## config.mk

```make
export PLATFORM = asap7
export DESIGN_NAME = da_tx
export DESIGN_NICKNAME = d
export VERILOG_FILES = /design/src/rtl/da_tx.sv
export SDC_FILE = /design/constraint.sdc
export NUM_CORES = 1
export LEC_CHECK = 0
export BUFFER_PORTS_ARGS = -buffer_cell BUFx2_ASAP7_75t_R
export CORE_ASPECT_RATIO = 0.75
export CORE_UTILIZATION = 56
export CORNER = BC
export DETAILED_ROUTE_END_ITERATION = 10
export PLACE_DENSITY = 0.74
export REMOVE_ABC_BUFFERS = 1
export SLEW_MARGIN = 10
export SYNTH_ARGS = -nofsm -noshare
export SYNTH_HDL_FRONTEND = slang
export SYNTH_SLANG_ARGS = --single-unit
```

## constraint.sdc

```tcl
# times in ps, capacitances in fF
create_clock -name clk -period 210 [get_ports clk]
set_input_delay 0 -clock clk [delete_from_list [all_inputs] [get_ports clk]]
set_output_delay 0 -clock clk [all_outputs]
set_load 0.5 [all_outputs]
```

## src/rtl/da_tx.sv

```systemverilog
// Serial DAC transmitter: shifts a DATA_W word MSB first on daclk with an
// active-low chip select; every output comes straight from a register.
module da_tx #(
  parameter int DATA_W = 8,
  parameter int HALF   = 20
) (
  input  logic              clk,
  input  logic              rstn,
  input  logic              start,
  input  logic [DATA_W-1:0] din,
  output logic              dacs,
  output logic              daclk,
  output logic              dadata,
  output logic              busy,
  output logic              done
);

  localparam int DVW = (HALF > 1) ? $clog2(HALF) : 1;
  localparam int BW  = $clog2(DATA_W + 1);

  typedef enum logic [2:0] {IDLE, SETUP, HIGH, LOW, GAP} state_t;

  state_t            state_reg;
  logic [DVW-1:0]    div_reg;
  logic [BW-1:0]     bit_reg;
  logic [DATA_W-1:0] shift_reg;
  logic [DATA_W-1:0] shift_next;
  logic              div_end;
  logic              last_bit;
  logic              all_sent;

  assign shift_next = shift_reg << 1;
  assign div_end    = (div_reg == DVW'(HALF - 1));
  assign last_bit   = (bit_reg == BW'(DATA_W - 1));
  assign all_sent   = (bit_reg == BW'(DATA_W));

  always_ff @(posedge clk or negedge rstn) begin
    if (!rstn) begin
      state_reg <= IDLE;
      div_reg   <= '0;
      bit_reg   <= '0;
      shift_reg <= '0;
      dacs      <= 1'b1;
      daclk     <= 1'b0;
      dadata    <= 1'b0;
      busy      <= 1'b0;
      done      <= 1'b0;
    end else begin
      done <= 1'b0;
      case (state_reg)
        IDLE: begin
          if (start) begin
            state_reg <= SETUP;
            shift_reg <= din;
            dadata    <= din[DATA_W-1];
            dacs      <= 1'b0;
            busy      <= 1'b1;
            div_reg   <= '0;
            bit_reg   <= '0;
          end
        end
        SETUP: begin
          if (div_end) begin
            state_reg <= HIGH;
            daclk     <= 1'b1;
            div_reg   <= '0;
          end else begin
            div_reg <= div_reg + 1'b1;
          end
        end
        HIGH: begin
          if (div_end) begin
            state_reg <= LOW;
            daclk     <= 1'b0;
            div_reg   <= '0;
            bit_reg   <= bit_reg + 1'b1;
            // Next bit is launched on the falling edge; after the last bit the
            // final LOW phase holds dadata so the DAC hold time is met.
            if (!last_bit) begin
              shift_reg <= shift_next;
              dadata    <= shift_next[DATA_W-1];
            end
          end else begin
            div_reg <= div_reg + 1'b1;
          end
        end
        LOW: begin
          if (div_end) begin
            div_reg <= '0;
            if (all_sent) begin
              state_reg <= GAP;
              dacs      <= 1'b1;
              dadata    <= 1'b0;
            end else begin
              state_reg <= HIGH;
              daclk     <= 1'b1;
            end
          end else begin
            div_reg <= div_reg + 1'b1;
          end
        end
        GAP: begin
          if (div_end) begin
            state_reg <= IDLE;
            busy      <= 1'b0;
            done      <= 1'b1;
            div_reg   <= '0;
            bit_reg   <= '0;
            shift_reg <= '0;
          end else begin
            div_reg <= div_reg + 1'b1;
          end
        end
        default: begin
          state_reg <= IDLE;
          dacs      <= 1'b1;
          daclk     <= 1'b0;
          dadata    <= 1'b0;
          busy      <= 1'b0;
        end
      endcase
    end
  end

endmodule
```

## asap7_excerpts/config.mk

```make
# Excerpt of asap7/config.mk
# The design's config.mk overrides what is set with ?=.
export DONT_USE_CELLS          = *x1p*_ASAP7* *xp*_ASAP7*
export DONT_USE_CELLS          += SDF* ICG*
export IO_PLACER_H             ?= M4
export IO_PLACER_V             ?= M5
export MIN_ROUTING_LAYER       ?= M2
export MIN_CLK_ROUTING_LAYER   ?= M4
export MAX_ROUTING_LAYER       ?= M7
```

## asap7_excerpts/tech.lef

```lef
# Excerpt of asap7/lef/asap7_tech_1x_201209.lef
LAYER M2
  TYPE ROUTING ;
  DIRECTION HORIZONTAL ;
  WIDTH 0.018 ;
  PITCH 0.045 0.036 ;
END M2
LAYER M3
  TYPE ROUTING ;
  DIRECTION VERTICAL ;
  PITCH 0.036 ;
  WIDTH 0.018 ;
END M3
LAYER M4
  TYPE ROUTING ;
  DIRECTION HORIZONTAL ;
  PITCH 0.048 ;
  WIDTH 0.024 ;
END M4
LAYER M5
  TYPE ROUTING ;
  DIRECTION VERTICAL ;
  PITCH 0.048 ;
  WIDTH 0.024 ;
END M5
LAYER M6
  TYPE ROUTING ;
  DIRECTION HORIZONTAL ;
  PITCH 0.064 ;
  WIDTH 0.032 ;
END M6
LAYER M7
  TYPE ROUTING ;
  DIRECTION VERTICAL ;
  PITCH 0.064 ;
  WIDTH 0.032 ;
  TYPE ROUTING ;
  DIRECTION VERTICAL ;
END M7
# Excerpt of asap7/lef/asap7sc7p5t_28_R_1x_220121a.lef
SITE asap7sc7p5t
  CLASS CORE ;
  SIZE 0.054 BY 0.270 ;
END asap7sc7p5t
```

## asap7_excerpts/setRC.tcl

```tcl
# Excerpt of asap7/setRC.tcl
# Resistance in kohm and capacitance in fF, per um of wire. Final timing uses extracted values instead.
set_layer_rc -layer M2 -resistance 4.62311E-02 -capacitance 1.84542E-01
set_layer_rc -layer M3 -resistance 3.63251E-02 -capacitance 1.53955E-01
set_layer_rc -layer M4 -resistance 2.03083E-02 -capacitance 1.89434E-01
set_layer_rc -layer M5 -resistance 1.93005E-02 -capacitance 1.71593E-01
set_layer_rc -layer M6 -resistance 1.18619E-02 -capacitance 1.76146E-01
set_layer_rc -layer M7 -resistance 1.25311E-02 -capacitance 1.47030E-01
set_wire_rc -signal -resistance 3.23151E-02 -capacitance 1.73323E-01
set_wire_rc -clock -resistance 5.13971E-02 -capacitance 1.44549E-01
```

## asap7_excerpts/cells.lib

```liberty
/* Parts of the Liberty data used for synthesis and timing (excerpt, values as in the source). It
   holds, for a selection of cell families, the type with the most instances after synthesis (run
   1). Some cells of the worst setup path after layout (run 1) are included. Delay tables are given
   for some arcs of that path, cut to the rows and columns near its slews and loads. Of an arc's
   conditions, only those that set its delay on the path are kept. Further tables are examples, with
   their first few index points only. Units and nominal conditions, the same in each file, are given
   once. Everything else is left out. */
/* asap7/lib/NLDM/asap7sc7p5t_AO_RVT_FF_nldm_211120.lib.gz */
library (asap7sc7p5t_AO_RVT_FF_nldm_211120) {
  delay_model : table_lookup;
  capacitive_load_unit (1,ff);
  leakage_power_unit : "1pW";
  time_unit : "1ps";
  voltage_unit : "1V";
  input_threshold_pct_fall : 50;
  input_threshold_pct_rise : 50;
  nom_temperature : 0;
  nom_voltage : 0.77;
  output_threshold_pct_fall : 50;
  output_threshold_pct_rise : 50;
  slew_lower_threshold_pct_fall : 10;
  slew_lower_threshold_pct_rise : 10;
  slew_upper_threshold_pct_fall : 90;
  slew_upper_threshold_pct_rise : 90;
  operating_conditions (PVT_0P77V_0C) {
    process : 1;
    temperature : 0;
    voltage : 0.77;
  }
  lu_table_template (delay_template_7x7_x1) {
    variable_1 : input_net_transition;
    variable_2 : total_output_net_capacitance;
  }
  cell (AO21x1_ASAP7_75t_R) {
    area : 0.08748;
    leakage_power () {
      value : 82.0151;
    }
    pin (Y) {
      direction : output;
      function : "(A1 * A2) + (B)";
      max_capacitance : 46.08;
    }
    pin (A1) {
      direction : input;
      capacitance : 0.620008;
    }
    pin (A2) {
      direction : input;
      capacitance : 0.634173;
    }
    pin (B) {
      direction : input;
      capacitance : 0.634463;
    }
  }
  cell (AO221x1_ASAP7_75t_R) {
    area : 0.1458;
    pin (Y) {
      direction : output;
      function : "(A1 * A2) + (B1 * B2) + (C)";
      max_capacitance : 46.08;
      timing () {
        related_pin : "C";
        timing_sense : positive_unate;
        timing_type : combinational;
        when : "(A1 * !A2 * !B1 * !B2)";
        cell_rise (delay_template_7x7_x1) {
          index_1 ("5, 10, 20");
          index_2 ("0.72, 1.44");
          values ( \
            "13.4807, 15.7211", \
            "15.1117, 17.3482", \
            "17.8943, 20.1265" \
          );
        }
      }
    }
    pin (A1) {
      direction : input;
      capacitance : 0.524398;
    }
    pin (A2) {
      direction : input;
      capacitance : 0.490212;
    }
    pin (B1) {
      direction : input;
      capacitance : 0.570435;
    }
    pin (B2) {
      direction : input;
      capacitance : 0.537586;
    }
    pin (C) {
      direction : input;
      capacitance : 0.534412;
    }
  }
}
/* asap7/lib/NLDM/asap7sc7p5t_INVBUF_RVT_FF_nldm_220122.lib.gz */
library (asap7sc7p5t_INVBUF_RVT_FF_nldm_211120) {
  lu_table_template (delay_template_7x7_x1) {
    variable_1 : input_net_transition;
    variable_2 : total_output_net_capacitance;
  }
  cell (INVx1_ASAP7_75t_R) {
    area : 0.04374;
    leakage_power () {
      value : 32.6162;
    }
    pin (Y) {
      direction : output;
      function : "!A";
      max_capacitance : 46.08;
    }
    pin (A) {
      direction : input;
      capacitance : 0.683716;
    }
  }
  cell (INVx2_ASAP7_75t_R) {
    area : 0.05832;
    pin (Y) {
      direction : output;
      function : "!A";
      max_capacitance : 92.16;
      timing () {
        related_pin : "A";
        timing_sense : negative_unate;
        timing_type : combinational;
        cell_fall (delay_template_7x7_x1) {
          index_1 ("20, 40, 80");
          index_2 ("2.88, 5.76");
          values ( \
            "9.84565, 14.151", \
            "12.6278, 18.3764", \
            "15.9492, 23.5895" \
          );
        }
      }
    }
    pin (A) {
      direction : input;
      capacitance : 1.32045;
    }
  }
}
/* asap7/lib/NLDM/asap7sc7p5t_OA_RVT_FF_nldm_211120.lib.gz */
library (asap7sc7p5t_OA_RVT_FF_nldm_211120) {
  lu_table_template (delay_template_7x7_x1) {
    variable_1 : input_net_transition;
    variable_2 : total_output_net_capacitance;
  }
  cell (OA21x2_ASAP7_75t_R) {
    area : 0.10206;
    leakage_power () {
      value : 118.393;
    }
    pin (Y) {
      direction : output;
      function : "(A1 * B) + (A2 * B)";
      max_capacitance : 92.16;
      timing () {
        related_pin : "A1";
        timing_sense : positive_unate;
        timing_type : combinational;
        cell_fall (delay_template_7x7_x1) {
          index_1 ("20, 40, 80");
          index_2 ("1.44, 2.88");
          values ( \
            "20.2547, 22.7275", \
            "23.7309, 26.284", \
            "29.0106, 31.7012" \
          );
        }
      }
    }
    pin (A1) {
      direction : input;
      capacitance : 0.618357;
    }
    pin (A2) {
      direction : input;
      capacitance : 0.64849;
    }
    pin (B) {
      direction : input;
      capacitance : 0.636321;
    }
  }
}
/* asap7/lib/NLDM/asap7sc7p5t_SIMPLE_RVT_FF_nldm_211120.lib.gz */
library (asap7sc7p5t_SIMPLE_RVT_FF_nldm_250407) {
  cell (AND2x2_ASAP7_75t_R) {
    area : 0.08748;
    cell_leakage_power : 91.3895;
    leakage_power () {
      value : 91.3895;
    }
    pin (Y) {
      direction : output;
      function : "(A * B)";
      max_capacitance : 92.16;
    }
    pin (A) {
      direction : input;
      capacitance : 0.565527;
    }
    pin (B) {
      direction : input;
      capacitance : 0.577011;
    }
  }
}
/* asap7/lib/NLDM/asap7sc7p5t_SEQ_RVT_FF_nldm_220123.lib */
library (asap7sc7p5t_SEQ_RVT_FF_nldm_220123) {
  lu_table_template (delay_template_7x7) {
    variable_1 : input_net_transition;
    variable_2 : total_output_net_capacitance;
  }
  power_lut_template (passive_power_template_7x1) {
    variable_1 : input_transition_time;
  }
  cell (DFFASRHQNx1_ASAP7_75t_R) {
    area : 0.37908;
    leakage_power () {
      value : 190.671;
    }
    pin (QN) {
      direction : output;
      function : "IQN";
      max_capacitance : 46.08;
      timing () {
        related_pin : "CLK";
        timing_sense : non_unate;
        timing_type : rising_edge;
        cell_rise (delay_template_7x7) {
          index_1 ("10, 20, 40, 80");
          index_2 ("2.88, 5.76, 11.52");
          values ( \
            "47.8334, 57.5094, 74.0094", \
            "50.5411, 60.2201, 76.7139", \
            "54.4694, 64.1477, 80.6348", \
            "59.6159, 69.2883, 85.7843" \
          );
        }
      }
    }
    pin (CLK) {
      direction : input;
      capacitance : 0.503152;
      internal_power () {
        when : "(!D * !RESETN * !SETN * !QN)";
        rise_power (passive_power_template_7x1) {
          index_1 ("5, 10");
          values ( \
            "0.3345, 0.32966" \
          );
        }
      }
    }
    pin (D) {
      direction : input;
      capacitance : 0.623429;
    }
    pin (RESETN) {
      direction : input;
      capacitance : 0.802909;
    }
    pin (SETN) {
      direction : input;
      capacitance : 1.16446;
    }
    ff (IQN,IQNN) {
      clear : "!SETN";
      clocked_on : "CLK";
      next_state : "!D";
      preset : "!RESETN";
    }
  }
}
```

# After elaboration in Yosys (flattened, before gate mapping)
# Cells that the tools add are included.
[classes] addsub=2 n_reduce_logical=16 eq_ne=15 bitwise_logic=4 n_mux=38
[ops] op="two-way mux 7 bit" count=4
[ops] op="case mux 7 bit (3 select lines)" count=1
[ops] op="two-way mux 3 bit" count=6
[ops] op="!= test 2 bit, second input constant" count=8
[ops] op="two-way mux 1 bit" count=15
[ops] op="case mux 3 bit (5 select lines)" count=1
[ops] op="AND reduction 5 bit" count=3
[ops] op="two-way mux 4 bit" count=3
[ops] op="case mux 4 bit (3 select lines)" count=1
[ops] op="two-way mux 5 bit" count=2
[ops] op="case mux 5 bit (2 select lines)" count=1
[ops] op="case mux 1 bit (4 select lines)" count=2
[ops] op="AND reduction 4 bit" count=2
[ops] op="equality test 3 x 2 -> 1 bit, second input constant" count=2
[ops] op="case mux 1 bit (3 select lines)" count=2
[ops] op="AND reduction 6 bit" count=1
[ops] op="OR reduction 3 bit" count=2
[ops] op="adder 5 x 1 -> 5 bit, second input constant" count=1
[ops] op="equality test 5 bit, second input constant" count=1
[ops] op="adder 4 x 1 -> 4 bit, second input constant" count=1
[ops] op="equality test 4 x 3 -> 1 bit, second input constant" count=1
[ops] op="equality test 4 bit, second input constant" count=1
[ops] op="NOT 1 bit" count=4
[ops] op="OR reduction 2 bit" count=2
[ops] op="other kinds (8)" count=8
[word_totals] regBits=24 elab_cells=84 out_inout_bits=5

# Depth between registers and ports, before layout
# Gate-level depths: netlist (run 1).
[logic_depth] ltp_word=4 depth_mapped=7 mapped_depth_nobuf=5

# Worst setup path before layout (run 1)
# OpenSTA, ideal clock, no wires.
[synth_timing] kind="flip-flop to flip-flop" from="reg div_reg[1]" to="reg shift_reg[1]" setup_time_ps=14.6 period_less_slack_ps=186.1 path_slack_ps=23.9 arrival_ps=171.5 t_required_ps=195.4 path_buffers=0 path_stages_with_launch=6 cell_sequence="DFFASRHQNx1 OR2x2 OR4x2 OA21x2 NOR2x2 OA22x2"
[synth_between] elab_chain_len=3
[synth_rtl] item="start: declaration" line="24" text="logic [DVW-1:0] div_reg;"
[synth_rtl] item="start signal: assignment" line="68" text="div_reg <= div_reg + 1'b1;"
[synth_rtl] item="start signal: assignment" line="84" text="div_reg <= div_reg + 1'b1;"
[synth_rtl] item="start signal: assignment" line="99" text="div_reg <= div_reg + 1'b1;"
[synth_rtl] item="equality test 5 bit (*)" line="33" text="assign div_end = (div_reg == DVW'(HALF - 1));"
[synth_rtl] item="!= test 2 bit (no source line)"
[synth_rtl] item="AND reduction 5 bit (no source line) (*)"
[synth_rtl] item="end signal: assignment" line="54" text="shift_reg <= din;"
[synth_rtl] item="end signal: assignment" line="80" text="shift_reg <= shift_next;"
[synth_rtl] item="end: declaration" line="26" text="logic [DATA_W-1:0] shift_reg;"
# Every way passes the cells marked *; elsewhere a longest branch is shown, timed or not.
# A chain may end at the register's enable or synchronous reset.

# Worst setup path in the final report (run 1)
[layout_timing] from="reg state_reg[1]" to="reg shift_reg[2]"
[layout_between] elab_chain_len=3
[layout_rtl] item="start: declaration" line="23" text="state_t state_reg;"
[layout_rtl] item="start signal: assignment" line="39" text="state_reg <= IDLE;"
[layout_rtl] item="start signal: assignment" line="53" text="state_reg <= SETUP;"
[layout_rtl] item="start signal: assignment" line="64" text="state_reg <= HIGH;"
[layout_rtl] item="equality test 3 x 2 -> 1 bit (tied with other cells)" line="50" text="case (state_reg)"
[layout_rtl] item="!= test 2 bit (no source line) / nonzero test 3 bit (equally long branches)"
[layout_rtl] item="AND reduction 5 bit (no source line)"
# Parallel ways exist; a longest one is shown, timed or not.

# Use of the excerpt's cells after synthesis (run 1)
[synth_cell_usage] cell="DFFASRHQNx1" count=24 area_um2=9.098
[synth_cell_usage] cell="INVx1" count=23 area_um2=1.006
[synth_cell_usage] cell="AO21x1" count=12 area_um2=1.050
[synth_cell_usage] cell="AND2x2" count=10 area_um2=0.875
[synth_cell_usage] cell="AO221x1" count=9 area_um2=1.312
[synth_cell_usage] cell="OA21x2" count=7 area_um2=0.714
[synth_cell_usage] cell="INVx2" count=2 area_um2=0.117
[synth_cell_usage] cell="other types (26)" count=77 area_um2=8.719
[synth_cell_usage] cell="all cells" count=164 area_um2=22.891

# Slew, load and delay along the final worst setup path (run 1)
# Loads are pin plus wire capacitance. Wire resistance can move a delay away from a plain table lookup.
[layout_path_start] kind="flip-flop to flip-flop" launch_clock_arrival_ps=36.2
[layout_arcs] cell="DFFASRHQNx1" arc="CLK->QN" edges="rise->rise" input_wire_delay_ps=0.0 input_slew_ps=29.1 load_fF=8.45 cell_delay_ps=69.2
[layout_arcs] cell="INVx2" arc="A->Y" edges="rise->fall" input_wire_delay_ps=0.8 input_slew_ps=61.5 load_fF=4.72 cell_delay_ps=18.5
[layout_arcs] cell="OA21x2" arc="A1->Y" edges="fall->fall" input_wire_delay_ps=0.3 input_slew_ps=26.0 load_fF=1.17 cell_delay_ps=20.8
[layout_arcs] cell="OAI21x1" arc="A2->Y" edges="fall->rise" input_wire_delay_ps=0.1 input_slew_ps=7.8 load_fF=7.17 cell_delay_ps=24.5
[layout_arcs] cell="BUFx3" arc="A->Y" edges="rise->rise" input_wire_delay_ps=0.8 input_slew_ps=47.9 load_fF=4.26 cell_delay_ps=23.4
[layout_arcs] cell="AO221x1" arc="C->Y" edges="rise->rise" input_wire_delay_ps=0.2 input_slew_ps=13.0 load_fF=0.75 cell_delay_ps=16.0
[layout_arcs] cell="OA22x2" arc="B1->Y" edges="rise->rise" input_wire_delay_ps=0.1 input_slew_ps=10.1 load_fF=1.16 cell_delay_ps=17.3
[layout_path_end] arrival_ps=228.4 t_required_ps=234.6 path_slack_ps=6.2

==> summary.md, run 1 <==
| Metric | Value |
|---|---|
| Status | finished, final reports clean |
| Main combinational cell family by area after synthesis | compound AO/OA/AOI/OAI gates |
| # placed instances | 241 |
| GP Congestion | 0.580 |
| # setup viols final | 0 |
| Cell Count, Final, Fillers Out | about 260 |
| Largest net degree at the start of global routing | 25 |
| Final net count | 230 |
| Area share of the largest cell type after synthesis | 0.397 |
| Compound-Gate Fraction of Synth Area | 0.308 |
| Antenna viol nets, final | 0 |
| WS Path Type | flip-flop to flip-flop |
| H-Tree Depth | 1 |
| #FFs+latches synth | 24 |
| Clock transition at path regs | 31 ps |
| Mean Syn Cell Area | about 0.14 µm² |
| Critical path capture point type | flip-flop |
| DR WL M3 | 188 µm |
| Core area | around 40 µm² |
| Largest register FFs | 7 |
| RSZ-0062 raised after global routing | no |
| Latest clock arrival within the worst-skew pair | 37 ps |
| Row Count | 20 |
| Largest area contributor in the netlist | DFFASRHQNx1 |
| Die Span Y | 7.54 µm |
| Clock buffer depth | 2 |
| Num CTS Buffers | 3 |
| P_leak | 13.5 nW |
| Worst EP required | 235 ps |
| # IOs | 16 |
| Clock group share of total power | 0.114 |
| Post-synthesis cell count | 164 |
| Initial Util | 0.577 |
| Crit path time final | 204 ps |
| Slew at the pin closest to its max-slew limit | 77.5 ps |
| Slowest-stage cell, CP | DFFASRHQNx1 |
| CTS tree | built |
| Setup Fix Bufs, Post-CTS | 0 |
| Psw | just over 0.0003 W |
| Combinational power share | 0.494 |
| GRT overflow | 0 |
| Top cells by instance count after synthesis | DFFASRHQNx1 (24), INVx1 (23), AO21x1 (12) |
| Via/cell ratio | 6.75 |
| Maximum VDD drop | 8280 µV |
| CTS root buf | BUFx2 |
| Drt pass-1 iters | 4 |
| FMAX | 4910 MHz |
| DR iter-0 viols | 66 |
| Mapped cell area | 22.9 µm² |
| Filler cells | 188 |
| Slew HR | 0.758 |
| Register area share after synthesis | 0.397 |
| Post-synthesis simple-gate area fraction | 0.170 |
| Clock Skews | 3.80 ps |
| Setup TNS | 0 ps |
| Max Slew Vio Count | 0 |
| Die Footprint | between 70 and 80 µm² |
| Die X-Extent | approximately 9.4 µm |
| Max-Cap Viols | 0 |
| XOR/XNOR Fraction of Synth Area | 0.0210 |
| Total wire length | roughly 410 µm |
| Setup crit start kind | flip-flop |
| Most frequent cell after synthesis | DFFASRHQNx1 |
| Worst hold path class | input pin to flip-flop |
| Sink Count | 24 |
| Internal | approximately 0.00052 W |
| Port Buffers | 15 |
| Final Hold Vio Count | 0 |
| Detailed-placement wirelength estimate | approximately 300 µm |
| Vias in the first global route | 1532 |
| CP peak stage delay | between 60 and 70 ps |
| Adder-Cell Fraction of Synth Area | 0 |
| Proportion of synthesized flip-flops having asynchronous set or reset | 1.00 |
| Sw Share | 0.374 |
| Worst-path cell chain | INVx2, OA21x2, OAI21x1, BUFx3, AO221x1, OA22x2 |
| Worst Path Max Fanout | 9 |
| Top_reg_cell synth | DFFASRHQNx1 |
| DRT M2 WL | 166 µm |
| Total power | around 0.00083 W |
| Total track usage | 0.0744 |
| Via count of the routed design | 1741 |
| Synth-to-Final Area Change | 18.7% |
| First-pass GRT wire length | 689 µm |
| Post-DR wirelength/cell | 1.59 µm |
| Power Dens Cells | approximately 30000 nW/µm² |
| Netlist cell types | 33 |
| M4 wire len | 45 µm |
| Seq pwr share | 0.392 |
| Yosys Warn Count | 1 |
| Crit share post-route | 0.971 |
| Synth area leaders | DFFASRHQNx1 (40%), AO221x1 (5.7%), AO21x1 (4.6%) |
| Share of post-route cells with drive strength above 1 | 0.362 |
| # diodes | 0 |
| DRC viols | 0 |
| Arr. time, crit path | 228 ps |
## metrics by stage
stage	hold WS [ps]	setup WS (ps)	cell area [µm²]	util
finish	2.96	6.15	27.2	0.685
global route	2.14	1.71	27.2	0.685
CTS	2.96	8.04	27.2	0.685
detailed placement	13.7	13.1	25.8	0.651
global placement	13.2	17.5	25.8	0.651
floorplan	-25.8	3.50	22.7	-
## per-layer routing
| metal | GRT usage | vias to the layer above | part of all wire |
|---|---|---|---|
| M7 | 0 | - | 0 |
| M6 | 0 | 0 | 0 |
| M1 | - | 667 | - |
| M2 | 0.189 | 932 | 0.40 |
| M3 | 0.139 | 127 | 0.46 |
| M5 | 0.0134 | 0 | 0.020 |
| M4 | 0.0238 | 15 | 0.11 |
## area by class of cell
type	count	area, µm²	share of cell area
well taps	40	1.17	0.0429
clock buffers	4	0.394	0.0145
tie cells	24	1.05	0.0386
inverters	25	1.12	0.0413
repair buffers	38	2.92	0.107
multi-input cells	103	11.4	0.421
flip-flops and latches	24	9.10	0.335
## critical path, delay by kind of cell, from the launching register on
kind | cells | cell delay [ps]
AOI/OAI and AO/OA | 4 | 79
buffers and inverters | 2 | 42
DFF | 1 | 69
## logic make-up after synthesis
group / after synthesis
and+or+nand+nor: 41
DFF: 24
xor gates and xnor gates: 3
other: 1
buffers and inverters: 36
AOI/OAI and AO/OA: 59
## power groups by stage
stage	Combinational [W]	Sequential, W	Clock (W)
after floorplan	0.000306	0.000342	0
after global placement	0.000394	0.000327	0
after detailed placement	0.000399	0.000330	0
after CTS	0.000406	0.000324	0.0000954
after global routing	0.000426	0.000329	0.0000994
final	0.000409	0.000324	0.0000940
## repair_timing
| item | in CTS | in global routing |
|---|---|---|
| hold buffers | 13 | 0 |
| hold endpoints to repair | 34 | 0 |
| gates resized for setup | 0 | 0 |
## placed cells by master (no fill, tap or decap), types with 5 or more instances in the layout
cell	n
BUFx2	31
DFFASRHQNx1	24
TIEHIx1	24
INVx1	23
AO21x1	12
AND2x2	10
BUFx3	10
AO221x1	9
OR3x1	7
OA21x2	7
NAND2x1	6
AOI21x1	6
AO32x1	6
OA22x2	6
NOR2x1	5
## final timing paths
path,end,cells past startpoint,slack [ps],startpoint
setup / recovery,shift_reg[2],6,6,state_reg[1]
hold / removal,shift_reg[3],4,3,din[3]
setup reg to reg,shift_reg[2],6,6,state_reg[1]
hold reg to reg,shift_reg[0],1,40,shift_reg[0]
max in group asynchronous,dacs,4,167,rstn
min in group asynchronous,div_reg[2],4,3,rstn
(Power assumes the default switching activity.)
==> run 2: changes to the inputs <==
MAX_ROUTING_LAYER = M5   (was not set)
PLACE_DENSITY = 0.77   (was 0.74)
==> summary.md, run 2 (synthesis results as in run 1) <==
| Metric | Value |
|---|---|
| Status | finished, final reports clean |
| Largest register FFs | 7 |
| Total track usage | 0.102 |
| Share of post-route cells with drive strength above 1 | 0.362 |
| Worst hold path class | input pin to asynchronous set/reset pin |
| Sw Share | 0.372 |
| Seq pwr share | 0.374 |
| FMAX | ~4900 MHz |
| CTS tree | built |
| Final net count | 230 |
| CTS root buf | BUFx2 |
| Total wire length | 423 µm |
| Post-Place Worst Slack | 6.65 ps |
| Sink Count | 24 |
| Port Buffers | 15 |
| Worst reg2reg startpoint | state_reg[2] |
| Clock transition at path regs | 31 ps |
| P_leak | between 10 and 15 nW |
| Maximum VDD drop | 9090 µV |
| Filler cells | roughly 200 |
| Antenna viol nets, final | 0 |
| Die Footprint | 70.7 µm² |
| Final instance area | 27.2 µm² |
| # diodes | 0 |
| DRC viols | 0 |
| Internal | between 0.0005 and 0.0006 W |
| Post-cts sizing count | 0 |
| Crit share post-route | 0.972 |
| First-pass GRT wire length | 727 µm |
| GP Congestion | 0.587 |
| Setup TNS | 0 ps |
| WS Path Type | flip-flop to flip-flop |
| Placed Instance Area | 25.6 µm² |
| Drt pass-1 iters | 4 |
| Worst hold margin | between 2 and 3 ps |
| Critical path capture point type | flip-flop |
| Die X-Extent | 9.38 µm |
| # IOs | 16 |
| Detailed-placement wirelength estimate | between 300 and 400 µm |
| Synth-to-Final Area Change | 18.7% |
| Most common cell after layout, fill and taps aside | BUFx2 |
| # setup viols final | 0 |
| Power Dens Cells | roughly 30000 nW/µm² |
| Largest net degree at the start of global routing | 25 |
| Max Slew Vio Count | 0 |
| Max-Cap Viols | 0 |
| Arr. time, crit path | 227 ps |
| Via count of the routed design | 1764 |
| Slew HR | 0.732 |
| Via/cell ratio | 6.84 |
| Die Span Y | 7.54 µm |
| H-Tree Depth | 1 |
| Initial Util | 0.577 |
| Row Count | 20 |
| DR iter-0 viols | 53 |
| Core area | slightly below 40 µm² |
| Final Hold Vio Count | 0 |
| Num CTS Buffers | 3 |
| RSZ-0062 raised after global routing | no |
| Commonest non-fill, non-tap cells in the layout | BUFx2 (31), DFFASRHQNx1 (24), TIEHIx1 (24) |
| Worst EP required | 233 ps |
| Crit path time final | 204 ps |
| Clock Skews | 4.36 ps |
| Vias in the first global route | 1612 |
| Clock group share of total power | 0.111 |
| Worst Path Max Fanout | 14 |
| GRT overflow | 0 |
| Combinational power share | 0.515 |
| Setup crit start kind | flip-flop |
| Crit. Startpoint | state_reg[2] |
| Psw | 0.000312 W |
| Total power | 0.000839 W |
| Clock buffer depth | 2 |
| Post-DR wirelength/cell | 1.64 µm |
| Latest clock arrival within the worst-skew pair | 37 ps |
| Slew at the pin closest to its max-slew limit | 85.7 ps |
| Fin worst setup slack | 5.91 ps |
-- run 2: cell counts in the layout (fill, tap and decap cells not counted) --
Identical to the previous run, type by type.
-- run 2: final timing paths --
kind | to | slack [ps] | cells past startpoint
max in group asynchronous | dacs | 166 | 4
min in group clk | div_reg[3] | 3 | 4
hold / removal | div_reg[4] | 3 | 4
setup / recovery | shift_reg[0] | 6 | 5
hold reg to reg | shift_reg[0] | 40 | 1
setup reg to reg | shift_reg[0] | 6 | 5
-- run 2: power by group through the flow --
stage                     clock network [W]  registers (W)  logic (W)
after floorplan                           0       0.000342   0.000306
after global placement                    0       0.000329   0.000389
after detailed placement                  0       0.000330   0.000396
after CTS                         0.0000941       0.000324   0.000403
after global routing              0.0000995       0.000318   0.000451
final                             0.0000933       0.000314   0.000432
-- run 2: timing repair --
item / in CTS / in global routing
hold endpoints to repair: 34 / 0
setup buffers: 0 / 3
hold buffers: 13 / 0
endpoints found under the setup margin: 0 / 11
-- run 2: routing by layer --
layer / up-vias / track usage / routed length, µm
M1: 667 / - / -
M2: 947 / 0.192 / 157
M3: 139 / 0.150 / 210
M4: 11 / 0.0250 / 47
M5: 0 / 0.0122 / 7
M6: 0 / - / 0
M7: - / - / 0
-- run 2: worst max-delay path, stage by stage, from the launching register on --
cell         delay [ps]
DFFASRHQNx1          65
INVx2                18
AND2x2               22
OAI21x1              41
NOR2x2               31
OAI22x1              14
-- run 2: cell type report --
class | count | area (µm²) | area share
multi-input combinational | 103 | 11.4 | 0.421
sequential | 24 | 9.10 | 0.335
timing repair buffer | 38 | 2.92 | 0.107
tap | 40 | 1.17 | 0.0429
inverter | 25 | 1.12 | 0.0413
tie | 24 | 1.05 | 0.0386
clock buffer | 4 | 0.394 | 0.0145
-- run 2: through the flow --
stage                     instances  utilization
final                           258        0.685
after global routing            258        0.685
after CTS                       255        0.679
after detailed placement        238        0.645
after global placement          238        0.645
after floorplan                 176            -
==> run 3: changes to the inputs <==
BUFFER_PORTS_ARGS = -buffer_cell BUFx4_ASAP7_75t_R   (was -buffer_cell BUFx2_ASAP7_75t_R)
SLEW_MARGIN = not set   (was 10)
TNS_END_PERCENT = 5   (was not set)
==> summary.md, run 3 (synthesis results as in run 1) <==
| Metric | Value |
|---|---|
| Filler cells | between 150 and 200 |
| Arr. time, crit path | 221 ps |
| FMAX | 5110 MHz |
| Total wire length | roughly 440 µm |
| GP Congestion | 0.642 |
| CTS tree | built |
| Slew HR | 0.744 |
| Power Dens Cells | roughly 30000 nW/µm² |
| Slowest-stage cell, CP | DFFASRHQNx1 |
| Die X-Extent | approximately 9.4 µm |
| Worst hold margin | ~2.8 ps |
| Die Footprint | 70.7 µm² |
| DRC viols | 0 |
| P_leak | 14.4 nW |
| Status | finished, final reports clean |
| # setup viols final | 0 |
| Final net count | 230 |
| Crit. Startpoint | state_reg[2] |
| DR iter-0 viols | 41 |
| Max-Cap Viols | 0 |
| Final Hold Vio Count | 0 |
| # diodes | 0 |
| Sink Count | 24 |
| Post-DR wirelength/cell | approximately 1.7 µm |
| GRT overflow | 0 |
| WS Path Type | flip-flop to flip-flop |
| Latest clock arrival within the worst-skew pair | 38 ps |
| Worst-path cell chain | XOR2x2, AND2x2, OA21x2, NOR2x2, OA22x2 |
| Share of post-route cells with drive strength above 1 | 0.362 |
| Total track usage | 0.104 |
| Via/cell ratio | about 6.8 |
| Crit share post-route | 0.931 |
| Worst Path Max Fanout | 9 |
| Max Slew Vio Count | 0 |
| Detailed-placement wirelength estimate | 316 µm |
| Setup crit start kind | flip-flop |
| Vias in the first global route | about 1600 |
| Die Span Y | 7.54 µm |
| Worst path bufs/invs | 0 |
| Worst hold start | din[0] |
| Drt pass-1 iters | 4 |
| Initial Util | 0.577 |
| Worst EP required | approximately 240 ps |
| Setup TNS | 0 ps |
| Clock transition at path regs | roughly 31 ps |
| Slew at the pin closest to its max-slew limit | between 80 and 90 ps |
| CTS root buf | BUFx2 |
| Synth-to-Final Area Change | 21.2% |
| Antenna viol nets, final | 0 |
| Crit path time final | 196 ps |
| Worst reg2reg startpoint | state_reg[2] |
| Row Count | 20 |
| Core area | 39.7 µm² |
| Top delay family on crit path | flip-flops |
| Worst hold path class | input pin to flip-flop |
| Via count of the routed design | 1762 |
| Maximum VDD drop | between 8000 and 9000 µV |
| Commonest non-fill, non-tap cells in the layout | DFFASRHQNx1 (24), TIEHIx1 (24), INVx1 (23) |
| CP peak stage delay | 66 ps |
| Num CTS Buffers | 3 |
| H-Tree Depth | 1 |
| RSZ-0062 raised after global routing | no |
| Port Buffers | 15 |
| Critical path capture point type | flip-flop |
| Largest register FFs | 7 |
| Largest net degree at the start of global routing | 25 |
| First-pass GRT wire length | 720 µm |
| Clock buffer depth | 2 |
| # IOs | 16 |
| Clock Skews | roughly 3.8 ps |
-- run 3: cell count changes in the layout (fill, tap and decap cells not counted) --
cell    delta
BUFx2     -16
BUFx3      -1
BUFx6f     +2
BUFx4     +15
-- run 3: metal layers --
layer / global-route usage / wire length (µm)
M7: - / 0
M6: - / 0
M5: 0.0244 / 15
M4: 0.0250 / 42
M3: 0.151 / 210
M2: 0.189 / 167
-- run 3: per-stage QoR --
| step | cells | total power (W) | util | instance area (µm²) | worst slack, ps |
|---|---|---|---|---|---|
| 4_1_cts | 255 | 0.000839 | 0.690 | 27.4 | 4.15 |
| 3_3_place_gp | 239 | 0.000735 | 0.658 | 26.1 | 10.6 |
| 3_5_place_dp | 239 | 0.000743 | 0.658 | 26.1 | 7.93 |
| 2_1_floorplan | 176 | 0.000648 | - | 22.7 | 3.50 |
| 5_1_grt | 258 | 0.000883 | 0.700 | 27.7 | 8.81 |
| 6_report | 258 | 0.000855 | 0.700 | 27.7 | 14.4 |
-- run 3: final timing paths --
path | endpoint | slack [ps] | cells past startpoint
max in group asynchronous | dacs | 161 | 4
min in group asynchronous | div_reg[2] | 7 | 4
worst min-delay path | shift_reg[0] | 3 | 5
worst min register to register | shift_reg[0] | 40 | 1
worst max-delay path | shift_reg[4] | 14 | 5
worst max register to register | shift_reg[4] | 14 | 5
-- run 3: worst min-delay path, stage by stage --
cell and delay, ps:
BUFx2 10, BUFx4 17, BUFx2 13, NAND2x1 9
OAI22x1 7
-- run 3: power by group --
| part | internal, W | switching (W) | total [W] |
|---|---|---|---|
| Combinational | 0.000234 | 0.000213 | 0.000446 |
| Clock | 0.0000410 | 0.0000534 | 0.0000944 |
| Sequential | 0.000265 | 0.0000484 | 0.000314 |
| Total | 0.000540 | 0.000315 | 0.000855 |
-- run 3: area by class of cell --
class	count	area (µm²)	area share
clock buffer	4	0.394	0.0142
inverter	25	1.12	0.0405
multi-input combinational	103	11.4	0.412
sequential	24	9.10	0.328
tap	40	1.17	0.0420
tie	24	1.05	0.0378
timing repair buffer	38	3.48	0.126
-- run 3: timing repair --
item / CTS / global route
setup buffers: 0 / 3
setup endpoints to repair: 0 / 9
endpoints found under the hold margin: 34 / 0
gates resized for setup: 0 / 0
hold buffers: 12 / 0
